File: config.mk
export PLATFORM = ihp-sg13g2
export DESIGN_NAME = pc_ras_seq
export DESIGN_NICKNAME = d
export VERILOG_FILES = /design/src/rtl/pc_pkg.sv /design/src/rtl/pc_ras.sv /design/src/rtl/pc_ras_seq.sv
export SDC_FILE = /design/constraint.sdc
export NUM_CORES = 1
export LEC_CHECK = 0
export ABC_AREA = 0
export BUFFER_PORTS_ARGS = -buffer_cell sg13g2_buf_1
export CORE_UTILIZATION = 55
export CTS_CLUSTER_DIAMETER = 200
export DETAILED_ROUTE_END_ITERATION = 6
export PLACE_DENSITY = 0.82
export SYNTH_ARGS = -nofsm -noshare
export SYNTH_HDL_FRONTEND = slang
export SYNTH_SLANG_ARGS = --single-unit
File: constraint.sdc
create_clock -name clk -period 1.8 [get_ports clk]
set_clock_uncertainty 0.15 [all_clocks]
set_input_delay 0.09 -clock clk [delete_from_list [all_inputs] [get_ports clk]]
set_output_delay 0.09 -clock clk [all_outputs]
set_load 0.02 [all_outputs]
File: src/rtl/pc_pkg.sv
// pc_pkg: shared action encoding and default widths for the program counter with return-address stack.
package pc_pkg;
  localparam int PC_AW        = 16;
  localparam int PC_DISP_W    = 8;
  localparam int PC_RAS_DEPTH = 4;
  typedef enum logic [2:0] {
    PC_HOLD = 3'd0,
    PC_INC  = 3'd1,
    PC_BR   = 3'd2,
    PC_JMP  = 3'd3,
    PC_CALL = 3'd4,
    PC_RET  = 3'd5
  } pc_act_e;
endpackage

File: src/rtl/pc_ras.sv
// pc_ras: LIFO return-address stack with count; PC_RAS_CIRC_EN makes a push while full overwrite the oldest entry.
module pc_ras
  import pc_pkg::*;
#(
  parameter int AW    = PC_AW,
  parameter int DEPTH = PC_RAS_DEPTH
) (
  input  logic          clk,
  input  logic          reset,
  input  logic          push,
  input  logic          pop,
  input  logic [AW-1:0] push_data,
  output logic [AW-1:0] top,
  output logic          empty,
  output logic          full
);
  localparam int PW = $clog2(DEPTH);
  localparam int CW = $clog2(DEPTH + 1);
  logic [AW-1:0] stk [DEPTH];
  logic [PW-1:0] wp;
  logic [PW-1:0] rp;
  logic [CW-1:0] cnt;
  logic          pop_ok;
  logic          wr_ok;
  assign empty  = cnt == '0;
  assign full   = cnt == CW'(DEPTH);
  assign rp     = wp - PW'(1);
  assign top    = stk[rp];
  assign pop_ok = pop & ~empty;
`ifdef PC_RAS_CIRC_EN
  // Write pointer wraps, so a push while full lands on the oldest slot.
  assign wr_ok  = push & ~pop_ok;
`else
  assign wr_ok  = push & ~pop_ok & ~full;
`endif
  always_ff @(posedge clk or negedge reset)
    if (!reset) begin
      wp  <= '0;
      cnt <= '0;
    end else if (pop_ok) begin
      wp  <= rp;
      cnt <= cnt - CW'(1);
    end else if (wr_ok) begin
      wp  <= wp + PW'(1);
      cnt <= full ? cnt : cnt + CW'(1);
    end
  always_ff @(posedge clk)
    if (reset && wr_ok) stk[wp] <= push_data;
endmodule

File: src/rtl/pc_ras_seq.sv
// pc_ras_seq: fetch-stage PC with relative branch, jump, call/return over a hardware RAS and sticky stack faults.
// Define PC_RAS_CIRC_EN for a circular return-address stack.
module pc_ras_seq
  import pc_pkg::*;
#(
  parameter int            AW        = PC_AW,
  parameter int            DISP_W    = PC_DISP_W,
  parameter int            RAS_DEPTH = PC_RAS_DEPTH,
  parameter logic [AW-1:0] RESET_PC  = '0
) (
  input  logic              clk,
  input  logic              reset,
  input  logic              pc_en,
  input  logic              br_en,
  input  logic [DISP_W-1:0] br_disp,
  input  logic              jmp_en,
  input  logic              call_en,
  input  logic              ret_en,
  input  logic [AW-1:0]     jmp_addr,
  input  logic              err_clr,
  output logic [AW-1:0]     pc,
  output logic              ras_empty,
  output logic              ras_full,
  output logic              ras_ovf,
  output logic              ras_unf
);
  pc_act_e       act;
  logic [AW-1:0] pc_inc;
  logic [AW-1:0] disp_ext;
  logic [AW-1:0] ras_top;
  logic [AW-1:0] pc_nxt;
  logic          ovf_set;
  logic          unf_set;
  assign pc_inc   = pc + AW'(1);
  assign disp_ext = AW'($signed(br_disp));
  always_comb begin
    act     = !pc_en ? PC_HOLD : ret_en ? PC_RET : call_en ? PC_CALL :
              jmp_en ? PC_JMP : br_en ? PC_BR : PC_INC;
    pc_nxt  = act == PC_RET  ? (ras_empty ? pc_inc : ras_top) :
              act == PC_CALL || act == PC_JMP ? jmp_addr :
              act == PC_BR   ? pc + disp_ext :
              act == PC_INC  ? pc_inc : pc;
    ovf_set = act == PC_CALL && ras_full;
    unf_set = act == PC_RET && ras_empty;
  end
  pc_ras #(.AW(AW), .DEPTH(RAS_DEPTH)) u_ras (
    .clk      (clk),
    .reset    (reset),
    .push     (act == PC_CALL),
    .pop      (act == PC_RET),
    .push_data(pc_inc),
    .top      (ras_top),
    .empty    (ras_empty),
    .full     (ras_full)
  );
  // A fault arriving with err_clr stays visible.
  always_ff @(posedge clk or negedge reset)
    if (!reset) begin
      pc      <= RESET_PC;
      ras_ovf <= 1'b0;
      ras_unf <= 1'b0;
    end else begin
      pc      <= pc_nxt;
      ras_ovf <= ovf_set | (ras_ovf & ~err_clr);
      ras_unf <= unf_set | (ras_unf & ~err_clr);
    end
endmodule

# After elaboration in Yosys (flattened, before gate mapping)
# Memories as Yosys holds them, arrays and structs flattened.
# Index checks and enable logic that the tools add are counted.
[word_totals]
out_inout_bits = 20
regBits = 23
ramBits = 64
mem_count = 1
[classes]
add_sub_neg = 6
bitwise = 11
n_reduce_logical = 8
mux = 17
n_eq_ne = 7
[memory_table]
columns = ["memory", "depth", "word_bits", "rd", "rd_clocked_by_memory_dff", "write_ports", "line_no", "text"]
rows = [
  ["u_ras.stk", 4, 16, 1, 0, 1, "pc_ras.sv:19", "logic [AW-1:0] stk [DEPTH];"],
]
[ops]
columns = ["operator", "count"]
rows = [
  ["16-bit 2-to-1 mux", 5],
  ["3-bit 2-to-1 mux", 6],
  ["16-bit by 1-bit adder with 16-bit output, second input constant", 1],
  ["16-bit adder", 1],
  ["3-bit equality test, second input constant", 3],
  ["2-bit 2-to-1 mux", 4],
  ["3-bit by 2-bit equality test with 1-bit output, second input constant", 2],
  ["1-bit AND", 5],
  ["1-bit NOT", 4],
  ["4-bit nonzero test", 1],
  ["3-bit by 1-bit adder with 3-bit output, second input constant", 1],
  ["3-bit by 1-bit equality test with 1-bit output, second input constant", 1],
  ["1-bit logical AND", 3],
  ["3-bit logical NOT", 1],
  ["3-bit by 1-bit subtractor with 3-bit output, second input constant", 1],
  ["2-bit by 1-bit adder with 2-bit output, second input constant", 1],
  ["1-bit 2-to-1 mux", 2],
  ["2-bit by 1-bit inequality test with 1-bit output, second input constant", 1],
  ["1-bit OR", 2],
  ["2-bit AND reduction", 1],
  ["2-bit nonzero test", 1],
  ["2-bit by 1-bit subtractor with 2-bit output, second input constant", 1],
  ["1-bit logical OR", 1],
]

# Logic depth before layout (Yosys ltp)
# Gate-level depths: netlist of run 1.
[depth]
ltp_word = 13
depth_mapped = 10
ltp_nobuf = 8

# Modules after synthesis
# Synthesis of run 1 repeated with hierarchy kept, for this count alone.
[hier_totals]
cells_unflattened = 564
hier_area_um2 = 10297.9
[by_module_without_submodules]
columns = ["mod", "seq_area_each_um2", "instances", "area_each_um2", "cells_per_inst"]
rows = [
  ["pc_ras", 3380.2, 1, 5934.9, 202],
  ["pc_ras_seq", 881.8, 1, 4363.0, 362],
]

# Least setup slack after synthesis of run 1
# OpenSTA, ideal clock, no wires.
[synth_path]
kind = "reg2reg"
start = "register pc[3]"
end = "register pc[13]"
path_stages_with_launch = 10
setup_slack_ns = 0.155
n_path_buf = 2
t_required_ns = 1.527
t_arrival_ns = 1.372
setup_ns = 0.123
path_cell_list = "dfrbpq_1 buf_8 nand4_1 buf_4 nor2_2 nand4_1 xnor2_1 o21ai_1 nor4_1 o21ai_1"
[synth_via]
elab_chain_len = 5
word_cells_on_any_way = 7
classes_between = "add/sub (2); mux (5)"
[synth_rtl]
columns = ["element", "line_no", "text"]
rows = [
  ["start: declaration", "pc_ras_seq.sv:21", "output logic [AW-1:0] pc,"],
  ["start signal: assignment", "pc_ras_seq.sv:63", "pc <= pc_nxt;"],
  ["16-bit by 1-bit adder with 16-bit output", "pc_ras_seq.sv:34", "assign pc_inc = pc + AW'(1);"],
  ["16-bit 2-to-1 mux", "pc_ras_seq.sv:42", "act == PC_INC ? pc_inc : pc;"],
  ["16-bit 2-to-1 mux", "pc_ras_seq.sv:41", "act == PC_BR ? pc + disp_ext :"],
  ["16-bit 2-to-1 mux", "pc_ras_seq.sv:40", "act == PC_CALL || act == PC_JMP ? jmp_addr :"],
  ["16-bit 2-to-1 mux (*)", "pc_ras_seq.sv:39", "pc_nxt = act == PC_RET ? (ras_empty ? pc_inc : ras_top) :"],
]
# Every way passes the cells marked *; elsewhere a longest branch is shown, timed or not. The select of a mux whose other input is x is not followed.
# A chain may end at the register's enable or synchronous reset.

# Final worst setup path of run 1
[layout_path]
start = "input port call_en"
end = "register pc[4]"
[layout_via]
elab_chain_len = 7
word_cells_on_any_way = 13
classes_between = "eq/ne (5); mux (6); reduce/logical (2)"
[layout_rtl]
columns = ["element", "line_no", "text"]
rows = [
  ["start: declaration", "pc_ras_seq.sv:17", "input logic call_en,"],
  ["3-bit 2-to-1 mux (*) (3 in series)", "pc_ras_seq.sv:37", "act = !pc_en ? PC_HOLD : ret_en ? PC_RET : call_en ? PC_CALL :"],
  ["3-bit by 2-bit equality test with 1-bit output (tied with other cells)", "pc_ras_seq.sv:41", ""],
  ["16-bit 2-to-1 mux or 1-bit logical OR (tied branches)", "pc_ras_seq.sv:41, pc_ras_seq.sv:40", ""],
  ["16-bit 2-to-1 mux", "pc_ras_seq.sv:40", ""],
  ["16-bit 2-to-1 mux", "pc_ras_seq.sv:39", ""],
]
# Every way passes the cells marked *; elsewhere a longest branch is shown, timed or not.

==> flow_metrics.tcl, run 1 <==
set metrics [dict create \
    status "finished, violations left" \
    failed_checks "max-fanout violations" \
    fillers 787 \
    metal2_usage_pct 27.4 \
    viasPerCell 6.64 \
    rows 34 \
    track_usage_pct 10.2 \
    drt_iter0_drc 550 \
    finalWeightedCongestion 0.449 \
    grt_antenna_before_repair 0 \
    ioPinCount 52 \
    wl_metal2_um 10700 \
    path_class "primary input to flip-flop" \
    layout-drive-gt1-share_pct 4.40 \
    hold_viol 0 \
    rrSetupSlack_ns 0.11 \
    p_leak_uw 0.418 \
    antenna_left 0 \
    hp-class "primary input to flip-flop" \
    fin_crit_sh_pct 95.2 \
    synth_most_common_cell "o21ai_1" \
    slowest_stage "dlygate4sd3_1" \
    clkTransAtPathRegs_ns 0.04 \
    syn2layout_area_growth_pct 18.6 \
    grt.overflow.total 0 \
    r2r-start "u_ras.cnt[0]" \
    crit_path_start_kind "primary input" \
    grt_pass1_wl_um 33500 \
    synthFlopType "dfrbpq_1" \
    placed_cell_area_um2 10700 \
    cp_max_fo 7 \
    nets 844 \
    die_area_um2 28400 \
    top_usage_layer "Metal2" \
    fp.dieH_um 168 \
    initial_core_util_pct 57.3 \
    finalSetupViolations 0 \
    tapCellCount 0 \
    grt_max_degree 17 \
    multiInputGateArea_um2 4930 \
    vias 5436 \
    clock-root-buffer "buf_4" \
    synthTopCellsByArea "dfrbpq_1 44%, o21ai_1 9.1%, mux4_1 6.2%, nand2_1 6.2%, nor2_1 4.2%" \
    htreeDepth 4 \
    place_ws_ns -0.0887 \
    slew_headroom_pct 86.5 \
    wl_metal3_um 8680 \
    die_w_um 168 \
    cpPeakStageDelay_ns 0.39 \
    crit_chain "dlygate4sd3_1 -> buf_1 -> or2_1 -> nand2_1 -> buf_2 -> o21ai_1 -> dlygate4sd3_1 -> a21oi_1 -> nand4_1 -> o21ai_1" \
    wirelength_um 21600 \
    slew_violations 0 \
    maxCapViolations 0 \
    seqCellArea_um2 4260 \
    drc 0 \
    metal4_usage_pct 0.658 \
    irDropWorstVdd_mv 7.76 \
    clk_path_buf_depth 2 \
    ys_seq_area_share_pct 43.6 \
    globalRoutemetal3Util_pct 14.4 \
    final_cells 819 \
    yosysWarnings 1 \
    synth_cell_types 36 \
    diodes 0 \
    tightest_slew_ns 0.340 \
    worst_setup_path_end_kind "flip-flop" \
    synth_top_area_share_pct 43.6 \
    core-area_um2 17100 \
    syn_area_um2 9790 \
    grt_pass1_vias 5076 \
    cpLargestDelayFamily "buffers and inverters" \
    synthTopCellsByCount "98 x o21ai_1, 87 x dfrbpq_1, 84 x nand2_1" \
    ys_seq_elements 87 \
    cts_tree "built" \
    cts.sinks 87 \
    clk_latency_ns 0.34 \
    wl_per_cell_um 26.3 \
    post-synth-top-area-cell "dfrbpq_1" \
    dp_hpwl_um 16400 \
    worstPathRequired_ns 1.86 \
    first_pass_iters 4 \
    postSynthCellCount 630 \
    drv_fanout 1 \
    final_area_um2 11600 \
    fin_crit_ns 1.71 \
    numCtsBuffers 17 \
    synth.avg_cell_area_um2 15.5 \
    numPortBuffers 51 \
    cp_num_buf_inv 4 \
    fmax_mhz 583 \
    placedCellCount 763 \
    worst_slack_ns 0.0859 \
    metal4_length_um 2140 \
    fin_util_pct 67.9 \
    rsz0062_at_grt "false" \
    cp.arrival_ns 1.78 \
    p_per_area_nw_per_um2 685 \
    min_from "br_en" \
    cp-startpoint "call_en" \
]
==> report_power, final <==
part	internal (uW)	switching (uW)
Sequential	3670	375
Combinational	1220	1480
Clock	686	529
Total	5570	2380
==> path summary, 6_finish.rpt <==
| path | end | cells past startpoint |
|---|---|---|
| worst max-delay path | pc[4] | 10 |
| worst min-delay path | pc[5] | 4 |
| worst max register to register | u_ras.stk[3][0] | 9 |
| worst min register to register | u_ras.stk[3][11] | 2 |
| max in group asynchronous | pc[6] | 4 |
| min in group asynchronous | u_ras.wp[1] | 2 |
==> sequential cells by signal, indices dropped and copies added (netlist names) <==
register and count:
pc 16, ras_ovf 1, ras_unf 1, u_ras.cnt 3, u_ras.stk 64, u_ras.wp 2
==> cell families (layout without fill, tap and decap cells) <==
kind of cell           after synthesis  count (layout)  share of synthesized area, %
AO/OA/AOI/OAI                      170             170                          16.8
other                                1              64                        0.0742
XOR/XNOR                            30              30                          4.45
multiplexers                        24              24                          7.71
AND/OR/NAND/NOR                    241             241                          21.3
buffers and inverters               77             203                          6.14
flip-flops                          87              87                          43.6
==> layout make-up <==
type	count	area share, %
multi-input cells	465	42.5
flip-flops and latches	87	36.7
repair buffers	157	12.0
tie cells	64	4.00
clock buffers	17	3.38
inverters	20	0.938
clock inverters	9	0.422
==> worst register-to-register path, stage by stage, from the launching register on <==
cell and delay [ns]:
dfrbpq_1 0.24, nor2_1 0.10, and2_1 0.13, nor3_2 0.18
buf_1 0.11, nand4_1 0.11, buf_1 0.17, buf_1 0.18
nand2_1 0.10, o21ai_1 0.08
==> per-layer routing <==
| metal | part of all wire [%] | vias up |
|---|---|---|
| Metal1 | - | 2608 |
| Metal2 | 50 | 2479 |
| Metal3 | 40 | 340 |
| Metal4 | 9.9 | 9 |
| Metal5 | 0.20 | - |
==> what timing repair did <==
item | in CTS | in global routing
resized for setup | 1 | 4
endpoints found under the setup margin | 5 | 9
pin swaps | 1 | 5
endpoints found under the hold margin | 21 | 0
setup buffers | 1 | 7
hold buffers | 22 | 0
==> through the flow <==
step	hold WS, ns	setup TNS, ns	total power [uW]
after detailed placement	0.114	-0.151	6650
after CTS	0.000478	0	7890
final	0.0323	0	7950
after floorplan	0.0211	0	5970
after global routing	0.0454	0	8330
after global placement	0.101	0	6500
==> placed cells by master (no fill, tap or decap), drive strengths merged <==
cell and instances:
and4 3, a21o 3, nor2b 9, a221oi 11
dlygate4sd3 22, and2 13, xnor2 26, nand3 13
nand2 85, or2 7, tiehi 64, mux4 16
o21ai 98, xor2 4, a21oi 41, nand4 13
buf 152, nand2b 4, or4 2, dfrbpq 87
nand3b 3, nor3 14, mux2 8, and3 6
or3 3, nor4 9, inv 29, nor2 57
a22oi 17
No activity file was read; power rests on OpenSTA's default activity.
==> run 2: changes to the inputs <==
Settings changed: MAX_ROUTING_LAYER set to Metal4, PLACE_DENSITY 0.82 to 0.76.
==> run 2 against run 1 <==
Effect of this change: the run still ends with max-fanout violations unresolved; cell count fell by 0.37%; sequential share of layout area up 0.14 points; utilization decreased by 0.25 points.
==> flow_metrics.tcl, run 2 (synthesis results as in run 1) <==
set metrics [dict create \
    fin_crit_ns 1.68 \
    cts.sinks 87 \
    wl_per_cell_um 25.3 \
    largest_reg_flops 64 \
    slew_headroom_pct 86.3 \
    tapCellCount 0 \
    cp_max_fo 8 \
    worst_setup_path_end_kind "flip-flop" \
    finalWeightedCongestion 0.579 \
    hp-class "primary input to flip-flop" \
    fmax_mhz 594 \
    slowest_stage "dfrbpq_1" \
    crit_path_start_kind "flip-flop" \
    clk_path_buf_depth 2 \
    grt.overflow.total 0 \
    nets 841 \
    die_area_um2 28400 \
    rows 34 \
    htreeDepth 4 \
    fin_util_pct 67.6 \
    viasPerCell 6.50 \
    wirelength_um 20700 \
    failed_checks "max-fanout violations" \
    timing.hold.ws_ns 0.0168 \
    drt_iter0_drc 498 \
    dp_hpwl_um 16000 \
    layout-drive-gt1-share_pct 5.27 \
    metal4_length_um 1430 \
    rsz0062_at_grt "false" \
    numCtsBuffers 17 \
    antenna_left 0 \
    cpLargestDelayFamily "simple AND/OR/NAND/NOR gates" \
    diodes 0 \
    cpPeakStageDelay_ns 0.23 \
    timing.setup.tns_ns 0 \
    worstPathRequired_ns 1.87 \
    die_w_um 168 \
    p_per_area_nw_per_um2 681 \
    cp.arrival_ns 1.76 \
    finalSetupViolations 0 \
    grt_pass1_vias 5205 \
    path_class "flip-flop to flip-flop" \
    maxCapViolations 0 \
    grt_max_degree 17 \
    drv_fanout 1 \
    fin_crit_sh_pct 93.5 \
    hold_viol 0 \
    worst_slack_ns 0.116 \
    place_ws_ns 0.0460 \
    initial_core_util_pct 57.3 \
    final_common_cell "buf_1" \
    p_leak_uw 0.409 \
    syn2layout_area_growth_pct 18.1 \
    ioPinCount 52 \
    regMostFlops "u_ras.stk" \
    cp_num_buf_inv 1 \
    wl_metal3_um 8750 \
    clk_latency_ns 0.34 \
    core-area_um2 17100 \
    numPortBuffers 51 \
    largest_registers "u_ras.stk: 64 flops, pc: 16 flops, u_ras.cnt: 3 flops" \
    wl_metal2_um 10500 \
    fp.dieH_um 168 \
    placed_cell_area_um2 10700 \
    track_usage_pct 13.9 \
    vias 5300 \
    cts_tree "built" \
    clock-root-buffer "buf_4" \
    grt_pass1_wl_um 33100 \
    irDropWorstVdd_mv 8.81 \
    grt_antenna_before_repair 0 \
    tightest_slew_ns 0.344 \
    first_pass_iters 5 \
    status "finished, violations left" \
    drc 0 \
    crit_chain "nand4_1 -> buf_2 -> nor2_2 -> nand4_1 -> xnor2_1 -> o21ai_1 -> nor4_1 -> o21ai_1" \
    clkTransAtPathRegs_ns 0.04 \
    slew_violations 0 \
    final_area_um2 11600 \
    layout_common_cells "117 x buf_1, 98 x o21ai_1, 87 x dfrbpq_1" \
]
## run 2: cell count changes in the layout (fill, tap and decap cells not counted), sizes merged
cell / delta
buf: -1
dlygate4sd3: -2
## run 2: metrics by stage
stage,total power (uW),instances
after floorplan,5970,693
after global placement,6500,763
after detailed placement,6610,763
after CTS,7840,809
after global routing,8290,816
final,7880,816
## run 2: final timing paths
path | cells after the start | slack, ns | startpoint | end
min | 3 | 0.02 | pc_en | pc[4]
max in group asynchronous | 5 | 0.51 | reset | pc[15]
max reg2reg | 8 | 0.12 | pc[3] | pc[13]
max | 8 | 0.12 | pc[3] | pc[13]
min reg2reg | 2 | 0.13 | u_ras.stk[3][4] | u_ras.stk[3][4]
min in group asynchronous | 3 | 0.47 | reset | u_ras.cnt[0]
## run 2: worst register-to-register path, delay by kind of cell (launching register included)
family                 cells  stage delay, ns
AO/OA/AOI/OAI              2            0.18
XOR/XNOR                   1            0.18
buffers and inverters      1            0.16
flip-flops                 1            0.23
AND/OR/NAND/NOR            4            0.66
## run 2: cell type report
class                      instances  area (um^2)
inverter                          20          109
sequential                        87         4260
timing repair buffer             154         1350
clock buffer                      17          392
tie                               64          464
multi-input combinational        465         4930
fill                             839         5530
clock inverter                     9         49.0
## run 2: per-layer routing
metal	share of wire (%)	GRT usage (%)
Metal2	51	26.4
Metal3	42	14.8
Metal4	6.9	0.289
Metal5	0	-
## run 2: where the power goes
part	internal [uW]	switching, uW
combinational	1190	1430
sequential	3670	374
clock	686	523
total	5540	2330
## run 2: timing repair
item,in CTS,in global routing
setup buffers,0,7
endpoints found under the hold margin,21,0
resized for setup,0,2
setup endpoints to repair,0,12
hold buffers,20,0
==> run 3: changes to the inputs <==
Settings changed: PLACE_DENSITY 0.76 to not set, PLACE_DENSITY_LB_ADDON set to 0.2.
==> run 3 against run 2 <==
Effect of this change: the run still ends with max-fanout violations unresolved; critical path depth stayed put; wire length is 0.55% lower; cell count is 0.25% higher; combinational power hardly changed; critical endpoint unchanged.
==> flow_metrics.tcl, run 3 (synthesis results as in run 1) <==
set metrics [dict create \
    initial_core_util_pct 57.3 \
    metal2_usage_pct 26.2 \
    fp.dieH_um 168 \
    fin_crit_sh_pct 96.5 \
    grt_pass1_wl_um 33000 \
    status "finished, violations left" \
    worst_slack_ns 0.0637 \
    antenna_left 0 \
    slew_headroom_pct 86.4 \
    vias 5198 \
    syn2layout_area_growth_pct 18.2 \
    cp-startpoint "pc[2]" \
    first_pass_iters 5 \
    htreeDepth 4 \
    rsz0062_at_grt "true" \
    viasPerCell 6.35 \
    clock-root-buffer "buf_4" \
    largest_registers "u_ras.stk: 64 flops, pc: 16 flops, u_ras.cnt: 3 flops" \
    cp_max_fo 8 \
    nets 843 \
    final_common_cell "buf_1" \
    cts.sinks 87 \
    cpPeakStageDelay_ns 0.26 \
    track_usage_pct 14.0 \
    regMostFlops "u_ras.stk" \
    drc 0 \
    wl_per_cell_um 25.1 \
    worst_setup_path_end_kind "flip-flop" \
    finalSetupViolations 0 \
    slew_violations 0 \
    metal4_usage_pct 0.257 \
    numPortBuffers 51 \
    rrSetupSlack_ns 0.06 \
    min_from "pc_en" \
    largest_reg_flops 64 \
    layout_common_cells "123 x buf_1, 98 x o21ai_1, 87 x dfrbpq_1" \
    die_area_um2 28400 \
    grt.overflow.total 0 \
    clk_latency_ns 0.34 \
    fmax_mhz 576 \
    rows 34 \
    cp_num_cells 8 \
    total_power_uw 7870 \
    cp.arrival_ns 1.81 \
    worstPathRequired_ns 1.87 \
    r2r-start "pc[2]" \
    hp-class "primary input to flip-flop" \
    maxCapViolations 0 \
    ioPinCount 52 \
    hold_viol 0 \
    drt_iter0_drc 445 \
    cts_tree "built" \
    path_class "flip-flop to flip-flop" \
    cpLargestDelayFamily "simple AND/OR/NAND/NOR gates" \
    tightest_slew_ns 0.342 \
    whs_path_depth 3 \
    tapCellCount 0 \
    crit_end "pc[13]" \
    grt_pass1_vias 5084 \
    finalWeightedCongestion 0.578 \
    drv_fanout 1 \
    p_leak_uw 0.405 \
    fin_crit_ns 1.74 \
    failed_checks "max-fanout violations" \
    grt_antenna_before_repair 0 \
    fillers 850 \
    slowest_stage "nand4_1" \
    timing.rr.end "pc[13]" \
    numCtsBuffers 17 \
    top_usage_layer "Metal2" \
    wirelength_um 20600 \
    globalRoutemetal3Util_pct 15.1 \
    cp_num_buf_inv 1 \
    die_w_um 168 \
    clk_path_buf_depth 2 \
    crit_path_start_kind "flip-flop" \
    diodes 0 \
    grt_max_degree 17 \
    dp_hpwl_um 16100 \
    place_ws_ns 0.0107 \
    core-area_um2 17100 \
    crit_chain "nand4_1 -> buf_2 -> nor2_2 -> nand4_1 -> xnor2_1 -> o21ai_1 -> nor4_1 -> o21ai_1" \
    p_per_area_nw_per_um2 680 \
    reg2reg_depth 8 \
    layout-drive-gt1-share_pct 4.52 \
    irDropWorstVdd_mv 6.43 \
    clkTransAtPathRegs_ns 0.04 \
]
-- run 3: cell count changes in the layout (fill, tap and decap cells not counted) --
cell	before	now
a21oi_1	41	40
a21oi_2	0	1
buf_1	117	123
buf_2	13	8
buf_4	5	4
dlygate4sd3_1	20	22
nor4_1	7	8
nor4_2	2	1
-- run 3: area by class of cell --
| class | instances | area, um^2 | area share [%] |
|---|---|---|---|
| Multi-Input combinational cell | 465 | 4930 | 42.6 |
| Sequential cell | 87 | 4260 | 36.8 |
| Timing Repair Buffer | 156 | 1370 | 11.8 |
| Tie cell | 64 | 464 | 4.01 |
| Clock buffer | 17 | 392 | 3.39 |
| Inverter | 20 | 109 | 0.941 |
| Clock inverter | 9 | 49.0 | 0.423 |
-- run 3: report_power, final --
| group | internal [uW] | switching [uW] |
|---|---|---|
| Clock | 685 | 518 |
| Sequential | 3670 | 370 |
| Combinational | 1190 | 1440 |
| Total | 5550 | 2320 |
-- run 3: worst min-delay path by stage --
| stage | slack [ns] | endpoint |
|---|---|---|
| 2_1_floorplan | 0.02 | ras_ovf |
| 3_3_place_gp | 0.11 | ras_ovf |
| 3_5_place_dp | 0.11 | ras_ovf |
| 4_1_cts | 0.01 | pc[0] |
| 5_1_grt | 0.03 | pc[13] |
| 6_report | 0.03 | pc[4] |
-- run 3: worst reg2reg max path, stage by stage (launching register included) --
cell and delay [ns]:
dfrbpq_1 0.22, nand4_1 0.13, buf_2 0.16, nor2_2 0.11, nand4_1 0.26, xnor2_1 0.22, o21ai_1 0.11, nor4_1 0.16
o21ai_1 0.07
-- run 3: timing repair --
action	in CTS	in global routing
setup endpoints to repair	0	25
resized for setup	0	2
hold buffers	22	0
setup buffers	0	5
endpoints found under the hold margin	21	0
-- run 3: per-layer routing --
metal	part of all wire [%]	wire length [um]
Metal5	0	0
Metal4	5.8	1200
Metal3	44	8980
Metal2	50	10400
-- run 3: per-stage QoR --
step | hold slack, ns | std cells | utilization (%) | TNS, ns | area (um^2)
2_1_floorplan | 0.0211 | 693 | - | 0 | 10200
3_3_place_gp | 0.108 | 765 | 62.7 | 0 | 10700
3_5_place_dp | 0.110 | 765 | 62.7 | 0 | 10700
4_1_cts | 0.0125 | 813 | 67.4 | 0 | 11500
5_1_grt | 0.0314 | 818 | 67.7 | -0.0768 | 11600
6_report | 0.0302 | 818 | 67.7 | 0 | 11600
